`src/rtl/reg_writeback_arbiter.sv`:
```
// Register-file write-back arbiter.
// Two producers (ALU, load unit) compete for the single GPR write port via
// valid/ready handshakes. Ties are broken round-robin. The accepted result
// goes through a one-cycle registered output stage that drives the register
// file, and that same stage feeds the rs1/rs2 forwarding comparators.
module reg_writeback_arbiter #(
   parameter int DATA_WIDTH_POW = 6,
   parameter int DATA_WIDTH     = 1 << DATA_WIDTH_POW,
   parameter int REG_ADDR_WIDTH = 5
) (
   input  logic                      clk_in,
   input  logic                      reset,
   // ALU producer
   input  logic                      alu_valid,
   output logic                      alu_ready,
   input  logic [REG_ADDR_WIDTH-1:0] alu_rd,
   input  logic [DATA_WIDTH-1:0]     alu_data,
   // load-unit producer
   input  logic                      mem_valid,
   output logic                      mem_ready,
   input  logic [REG_ADDR_WIDTH-1:0] mem_rd,
   input  logic [DATA_WIDTH-1:0]     mem_data,
   // register file write port
   output logic                      regWrite_ctrl,
   output logic [REG_ADDR_WIDTH-1:0] rd_out,
   output logic [DATA_WIDTH-1:0]     writeData_out,
   // decode-side forwarding
   input  logic [REG_ADDR_WIDTH-1:0] rs1_in,
   input  logic [REG_ADDR_WIDTH-1:0] rs2_in,
   output logic                      fwd1_hit,
   output logic                      fwd2_hit,
   output logic [DATA_WIDTH-1:0]     fwd_data
);

   // Round-robin pointer: 1 means the ALU wins the next contended cycle.
   logic                      prio_alu;

   // Handshake and selection for the current cycle (stage p0).
   logic                      alu_xfer;
   logic                      mem_xfer;
   logic                      contend;
   logic                      vld_p0;
   logic [REG_ADDR_WIDTH-1:0] rd_p0;
   logic [DATA_WIDTH-1:0]     data_p0;

   // Registered output stage (stage p1).
   logic                      vld_p1;
   logic [REG_ADDR_WIDTH-1:0] rd_p1;
   logic [DATA_WIDTH-1:0]     data_p1;

   // Readies look only at the competitor's valid, never the source's own,
   // so a producer can sample ready before deciding to raise valid. When
   // both are valid exactly one ready is high, which is what guarantees at
   // most one transfer per cycle.
   assign alu_ready = !reset && (!mem_valid || prio_alu);
   assign mem_ready = !reset && (!alu_valid || !prio_alu);

   assign alu_xfer  = alu_valid && alu_ready;
   assign mem_xfer  = mem_valid && mem_ready;
   assign contend   = alu_valid && mem_valid && !reset;

   // Select the granted producer's result; an x0 destination is accepted
   // but never turns into a register-file write.
   always_comb begin
      vld_p0  = 1'b0;
      rd_p0   = '0;
      data_p0 = '0;
      if (alu_xfer) begin
         vld_p0  = (alu_rd != '0);
         rd_p0   = alu_rd;
         data_p0 = alu_data;
      end else if (mem_xfer) begin
         vld_p0  = (mem_rd != '0);
         rd_p0   = mem_rd;
         data_p0 = mem_data;
      end
   end

   // Round-robin update: only contended grants move the pointer, handing
   // priority to whichever source lost this time.
   always_ff @(posedge clk_in) begin
      if (reset) begin
         prio_alu <= 1'b0;
      end else if (contend) begin
         if (alu_xfer) begin
            prio_alu <= 1'b0;
         end else if (mem_xfer) begin
            prio_alu <= 1'b1;
         end
      end
   end

   // ---- stage boundary p0 -> p1: registered write port ----
   // Write enable pulses for one cycle per non-x0 result; index and data
   // hold their last value otherwise so the port never glitches.
   always_ff @(posedge clk_in) begin
      if (reset) begin
         vld_p1  <= 1'b0;
         rd_p1   <= '0;
         data_p1 <= '0;
      end else begin
         vld_p1 <= vld_p0;
         if (vld_p0) begin
            rd_p1   <= rd_p0;
            data_p1 <= data_p0;
         end
      end
   end

   assign regWrite_ctrl = vld_p1;
   assign rd_out        = rd_p1;
   assign writeData_out = data_p1;

   // Forward the in-flight write. rd_p1 is never x0 while vld_p1 is set,
   // so x0 reads cannot pick up a bypass.
   assign fwd1_hit = vld_p1 && (rd_p1 == rs1_in);
   assign fwd2_hit = vld_p1 && (rd_p1 == rs2_in);
   assign fwd_data = data_p1;

endmodule

```
`config.mk`:
```
export PLATFORM = asap7
export DESIGN_NAME = reg_writeback_arbiter
export DESIGN_NICKNAME = d
export VERILOG_FILES = /design/src/rtl/reg_writeback_arbiter.sv
export SDC_FILE = /design/constraint.sdc
export NUM_CORES = 1
export LEC_CHECK = 0
export BUFFER_PORTS_ARGS = -buffer_cell BUFx4_ASAP7_75t_R
export CORE_ASPECT_RATIO = 0.75
export CORE_MARGIN = 2
export CORE_UTILIZATION = 40
export CORNER = BC
export CTS_CLUSTER_SIZE = 30
export DETAILED_ROUTE_END_ITERATION = 16
export HOLD_SLACK_MARGIN = 6.0
export PLACE_DENSITY = 0.78
export SYNTH_ARGS = -nofsm -noshare
export SYNTH_HDL_FRONTEND = slang
export SYNTH_SLANG_ARGS = --single-unit
```
`constraint.sdc`:
```
# times in ps, capacitances in fF
create_clock -name clk_in -period 160 [get_ports clk_in]
set_input_delay 0 -clock clk_in [delete_from_list [all_inputs] [get_ports clk_in]]
set_output_delay 0 -clock clk_in [all_outputs]
set_load 0.5 [all_outputs]
```
==> Yosys cells after proc, flatten, opt, wreduce, memory -nomap -nowiden <==
Cells that the tools add are included.
{ "classes": {"div_mod_pow": 0, "n_mux": 8, "n_reduce_logical": 18, "shift": 0, "multipliers": 0, "bitwise_logic": 0, "n_eq_ne": 2, "n_addsub": 0, "magnitude_cmp": 0} }
{ "op_table": {"columns": ["operator", "n"], "rows": [
  ["two-way mux 64 bit", 2],
  ["equality test 5 bit", 2],
  ["two-way mux 5 bit", 2],
  ["nonzero test 5 bit", 2],
  ["logical AND 1 bit", 8],
  ["zero test 1 bit", 4],
  ["two-way mux 1 bit", 4],
  ["logical OR 1 bit", 2],
  ["AND reduction 2 bit", 1],
  ["nonzero test 2 bit", 1]
]} }
{ "word_totals": {"wordCells": 32, "ff_bits": 71, "rom_bits": 0, "latch_bits": 0, "ramBits": 0, "input_bits": 152, "memories": 0} }

==> Depth between registers and ports, before layout <==
Gate-level depths: netlist of run 1.
{ "logic_depth": {"ltp_word": 6, "depth_mapped": 8, "mapped_depth_nobuf": 5} }

==> Worst setup path before layout of run 1 <==
OpenSTA, ideal clock, no wires.
{ "synth_timing": {"kind": "flip-flop to flip-flop", "startpoint": "register prio_alu", "endpoint": "register data_p1[0], in the netlist fwd_data[0]", "setup_ps": 7.2, "slack_ps": -24.6, "path_buffers": 2, "stages_incl_launch_ff": 7, "arrival_time_ps": 177.4, "t_required_ps": 152.8, "period_less_slack_ps": 184.6, "path_cell_list": "DFFHQNx1 > NAND2x1 > AND4x1 > BUFx2 > BUFx2 > AOI211x1 > AO21x2"} }
{ "synth_between": {"elab_chain_cells": 6} }
{ "synth_rtl": {"columns": ["item", "line_no", "source"], "rows": [
  ["start, declared", "36", "logic prio_alu;"],
  ["start signal, assigned", "83", "prio_alu <= 1'b0;"],
  ["start signal, assigned", "86", "prio_alu <= 1'b0;"],
  ["start signal, assigned", "88", "prio_alu <= 1'b1;"],
  ["zero test 1 bit", "56", "assign mem_ready = !reset && (!alu_valid || !prio_alu);"],
  ["logical OR 1 bit", "56", null],
  ["logical AND 1 bit", "56", null],
  ["logical AND 1 bit", "59", "assign mem_xfer = mem_valid && mem_ready;"],
  ["two-way mux 64 bit or two-way mux 1 bit (tied branches)", "72", "end else if (mem_xfer) begin"],
  ["two-way mux 64 bit or two-way mux 1 bit (tied branches)", "68", "if (alu_xfer) begin"],
  ["end signal, assigned", "105", "data_p1 <= data_p0;"],
  ["end, declared", "49", "logic [DATA_WIDTH-1:0] data_p1;"]
]} }
Several ways; a longest one is shown, not always the timed one.
A chain may end at the register's enable or synchronous reset.

==> Final worst setup path of run 1 <==
{ "layout_timing": {"startpoint": "register rd_p1[0], in the netlist rd_out[0]", "endpoint": "output port fwd2_hit"} }
{ "layout_between": {"elab_chain_cells": 2} }
{ "layout_rtl": {"columns": ["item", "line_no", "source"], "rows": [
  ["start, declared", "48", "logic [REG_ADDR_WIDTH-1:0] rd_p1;"],
  ["start signal, assigned", "104", "rd_p1 <= rd_p0;"],
  ["equality test 5 bit", "117", "assign fwd2_hit = vld_p1 && (rd_p1 == rs2_in);"],
  ["logical AND 1 bit", "117", null],
  ["end, declared", "31", "output logic fwd2_hit,"]
]} }
No other way between the ends.

==> results_dict.tcl, run 1 <==
set metrics [dict create \
    drt-initial-drc-count 152 \
    synth_comb_area_leader "compound AO/OA/AOI/OAI gates" \
    grt_pass1_wl_mm 3.97 \
    crit_fanout 3 \
    vias 7778 \
    final-hold-violation-count 0 \
    start_util 0.414 \
    end_kind "output port" \
    dp_slack_ps -10.4 \
    grt_pass1_vias 7132 \
    n_fill_cell 641 \
    cts_tree "done" \
    die_y_microns 15.4 \
    root_buffer "BUFx4" \
    ir_worst_vdd_mv 8.18 \
    io_pins 290 \
    syn_to_final_growth_pct 80.9 \
    rr_worst_depth 6 \
    vias_per_cell 6.51 \
    drt-total-wl_mm 2.96 \
    dp.cells 848 \
    yosys_warnings 1 \
    routedWlPerCell_microns 2.48 \
    setup_viol 71 \
    syn-cell-area_sq_um 69.3 \
    syn_nets 702 \
    start_kind "flip-flop" \
    htree_levels 3 \
    num_antenna_cells 0 \
    timing.rr.end "fwd_data[28]" \
    first_pass_iters 4 \
    grt_usage 0.105 \
    period_share 1.16 \
    clk_path_buf_depth 2 \
    syn_area_per_cell_sq_um 0.126 \
    worst_hold_slack_ps 8.00 \
    synth_adder_area_share 0 \
    slew_headroom 0.745 \
    crit_required_ps 160 \
    worstSetupStartpoint "rd_out[0]" \
    port_buffers 289 \
    yosysUniqueCellTypes 26 \
    p_per_area_nw_per_um2 18000 \
    yosysSeqAreaShare 0.299 \
    r2r_start "prio_alu" \
    netlist_instances 550 \
    coreArea_sq_um 167 \
    die_w_microns 19.2 \
    hpwlAfterDp_mm 1.82 \
    tightest_slew_ps 81.7 \
    fmax_mhz 5370 \
    grt_max_degree 70 \
    clk_latency_ps 48 \
    r2r_slack_ps -16 \
    path_clk_slew_ps 20 \
    drive_gt1_frac 0.733 \
    synth-simple-area-share 0.0999 \
    gp_congestion 0.550 \
    synthXorXnorAreaFrac 0.0139 \
    synthFlopType "DFFHQNx1" \
    setup_slack_ps -26.3 \
    leakagePower_nw 82.6 \
    clkSinkCount 71 \
    skew_ps 2.77 \
    drc_errors 0 \
    drv_slew 0 \
    whs_path_depth 5 \
    hold_path_class "in2reg" \
    final_cells 1195 \
    worstSetupEndpoint "fwd2_hit" \
    violations "setup timing" \
    synth_compound_area_frac 0.404 \
    rows 41 \
    critPathArrivalTime_ps 186 \
    mostFrequentLayoutCells "BUFx2 (310), BUFx4 (297), INVx1 (72)" \
    cts_buffers 9 \
    ys_ff_latch 71 \
    critPathKind "reg2out" \
    synthArstFlopShare 0 \
    dieArea_sq_um 296 \
    fin_nets 1260 \
    grt_overflow_total 0 \
    rsz0062_at_grt "true" \
    fin_crit_ps 186 \
    cap_violations 0 \
    final_common_cell "BUFx2" \
    antenna_left 0 \
    run_status "complete, but fails checks" \
    tns_ps -762 \
]
[cells in the mapped netlist, types with 3 or more instances]
cell,instances,area share
AO21x1,14,0.018
AOI21x1,3,0.0050
AND4x1,3,0.0044
BUFx2,105,0.11
OA211x2,3,0.0050
OR2x2,64,0.081
AO22x1,64,0.12
NOR2x1,5,0.0063
BUFx12f,5,0.019
DFFHQNx1,71,0.30
AO21x2,50,0.074
AO222x2,5,0.013
XOR2x2,6,0.014
AOI211x1,64,0.16
INVx1,72,0.045
[cell type report]
type,instances,area (sq um),area share
timing repair buffer,660,60.5,0.482
tap,82,2.39,0.0191
inverter,74,3.30,0.0263
clock buffer,14,2.26,0.0180
multi-input combinational,291,36.1,0.288
clock inverter,2,0.146,0.00116
timing repair inverter,1,0.0583,0.000465
sequential,71,20.7,0.165
[stage by stage]
step | cell area [sq um] | total power, W | utilization
CTS | 116 | 0.00217 | 0.694
floorplan | 69.6 | 0.00112 | -
global route | 125 | 0.00230 | 0.749
detailed placement | 96.8 | 0.00141 | 0.578
finish | 125 | 0.00225 | 0.749
global placement | 96.8 | 0.00140 | 0.578
[what timing repair did]
action                                 CTS  global route
setup buffers                           13             4
gates cloned                            11             1
endpoints found under the hold margin   70            68
gates resized for setup                 42             8
hold buffers                           178           131
setup endpoints to repair               65            73
pin swaps                                6            75
[power breakdown]
group | total [W] | internal, W | switching [W] | leakage, nW
sequential | 0.000767 | 0.000737 | 0.0000304 | 11.6
combinational | 0.000846 | 0.000561 | 0.000285 | 68.9
clock | 0.000639 | 0.000378 | 0.000262 | 2.10
[cells by family after synthesis]
group | after synthesis
compound gates | 207
xor+xnor | 6
buf+inv | 188
flops | 71
simple gates | 78
[critical path, cell delays in order, from the launching register on]
cell	delay [ps]
DFFHQNx1	47
INVx1	13
OA222x2	25
AND4x1	20
OA211x2	21
BUFx6f	12
[worst min path at each step]
| stage | slack (ps) | startpoint | end |
|---|---|---|---|
| after CTS | -17 | mem_data[32] | fwd_data[32] |
| after global routing | 6 | alu_data[40] | fwd_data[40] |
| after floorplan | 6 | reset | prio_alu |
| final | 8 | alu_data[49] | fwd_data[49] |
| after detailed placement | 25 | alu_rd[2] | rd_out[2] |
| after global placement | 25 | alu_rd[1] | rd_out[1] |
[registers in the layout, summed over array words and instances, names as in the netlist]
signal,count
rd_out,5
prio_alu,1
fwd_data,64
regWrite_ctrl,1
[metal layers]
layer  global-route usage  wire, microns  up-vias
M5                 0.0475            198        0
M3                  0.210           1460      633
M7                      0              0        -
M2                  0.195            914     4011
M6                      0              0        0
M4                 0.0630            384      182
M1                      -              -     2952
No activity file was read; power rests on OpenSTA's default activity.
==> run 2: changes to the inputs <==
CORE_UTILIZATION = 43   (was 40)
PLACE_DENSITY = 0.82   (was 0.78)
==> results_dict.tcl, run 2 (same netlist as run 1, synthesis figures left out) <==
set metrics [dict create \
    clk_path_buf_depth 2 \
    final_common_cell "BUFx2" \
    crit_family "flip-flops" \
    route.m4.wl_microns 381 \
    hold_path_class "in2reg" \
    num_antenna_cells 0 \
    run_status "complete, but fails checks" \
    drv_slew 0 \
    gp_congestion 0.552 \
    dp.cells 838 \
    path_clk_slew_ps 18 \
    die_w_microns 18.7 \
    fin_nets 1286 \
    ir_worst_vdd_mv 8.73 \
    fin_crit_ps 188 \
    cp_cell_sequence "INVx1 -> OA222x2 -> AND4x1 -> OA211x2 -> BUFx6f" \
    vias 8034 \
    wl_m3_mm 1.48 \
    clkSinkCount 71 \
    grt_usage 0.106 \
    dieArea_sq_um 280 \
    crit_fanout 4 \
    rows 40 \
    final_cells 1219 \
    critPathKind "reg2out" \
    mostFrequentLayoutCells "BUFx2 (342), BUFx4 (295), INVx1 (72)" \
    grt_max_degree 70 \
    syn_to_final_growth_pct 84.6 \
    grt_pass1_vias 7009 \
    drt-initial-drc-count 137 \
    port_buffers 289 \
    drc_errors 0 \
    die_y_microns 15.0 \
    grt_overflow_total 0 \
    violations "setup timing" \
    tightest_slew_ps 85.8 \
    tns_ps -1038 \
    critPathArrivalTime_ps 188 \
    leakagePower_nw 84.9 \
    rsz0062_at_grt "true" \
    crit_slowest_cell "DFFHQNx1" \
    largest_reg_flops 64 \
    start_kind "flip-flop" \
    p_total_w 0.00229 \
    htree_levels 3 \
    fmax_mhz 5320 \
    routedWlPerCell_microns 2.45 \
    drt-total-wl_mm 2.99 \
    route.layer.m2.wl_microns 908 \
    clk_latency_ps 48 \
    vias_per_cell 6.59 \
    io_pins 290 \
    path_buf_inv 2 \
    end_kind "output port" \
    cts_tree "done" \
    setup_slack_ps -27.9 \
    p_per_area_nw_per_um2 17900 \
    period_share 1.17 \
    max_stage_delay_ps 48 \
    root_buffer "BUFx4" \
    cts_buffers 9 \
    start_util 0.440 \
    final-hold-violation-count 0 \
    antenna_left 0 \
    cap_violations 0 \
    grt_pass1_wl_mm 3.80 \
    setup_viol 71 \
    worst_hold_slack_ps 8.01 \
    coreArea_sq_um 157 \
    drive_gt1_frac 0.744 \
    crit_required_ps 160 \
    skew_ps 3.19 \
    hpwlAfterDp_mm 1.73 \
    first_pass_iters 4 \
    slew_headroom 0.732 \
]
run 2: per-layer routing:
| layer | global-route usage | share of wire | vias to the layer above |
|---|---|---|---|
| M4 | 0.0719 | 0.13 | 201 |
| M6 | 0 | 0 | 0 |
| M3 | 0.208 | 0.50 | 649 |
| M1 | - | - | 3004 |
| M5 | 0.0508 | 0.073 | 0 |
| M2 | 0.193 | 0.30 | 4180 |
| M7 | 0 | 0 | - |
run 2: what timing repair did:
item	CTS	global route
setup buffers	13	2
pin swaps	6	16
endpoints found under the setup margin	58	73
hold buffers	178	164
hold endpoints to repair	70	69
cloned	13	0
gates resized for setup	75	14
run 2: final timing paths:
check / from / depth (start not counted) / slack (ps) / to
hold / removal: alu_data[25] / 5 / 8 / fwd_data[25]
hold reg to reg: fwd_data[37] / 3 / 61 / fwd_data[37]
setup / recovery: rd_out[0] / 5 / -28 / fwd2_hit
setup reg to reg: prio_alu / 7 / -17 / fwd_data[49]
run 2: cell type report:
cell class	instances	area (sq um)
multi-input combinational	291	36.1
fill	557	29.5
clock buffer	14	2.29
timing repair inverter	1	0.0729
sequential	71	20.7
clock inverter	2	0.146
inverter	74	3.30
tap	80	2.33
timing repair buffer	686	63.0
run 2: stage by stage:
step / worst slack, ps / instance area [sq um] / util
final: -27.9 / 128 / 0.813
after floorplan: -17.5 / 69.6 / -
after global routing: -33.2 / 128 / 0.813
after global placement: -4.60 / 95.6 / 0.607
after detailed placement: -7.44 / 95.6 / 0.607
after CTS: -29.2 / 116 / 0.737
run 2: worst register-to-register path: cells and delay by family (launching register included):
family,cells,stage delay [ps]
AO/OA/AOI/OAI,3,62
flip-flops,1,42
buffers and inverters,4,71
run 2: report_power, final:
| group | leakage [nW] | switching, W | internal, W |
|---|---|---|---|
| clock | 2.15 | 0.000259 | 0.000391 |
| sequential | 11.6 | 0.0000312 | 0.000737 |
| combinational | 71.1 | 0.000292 | 0.000580 |
| total | 84.9 | 0.000582 | 0.00171 |
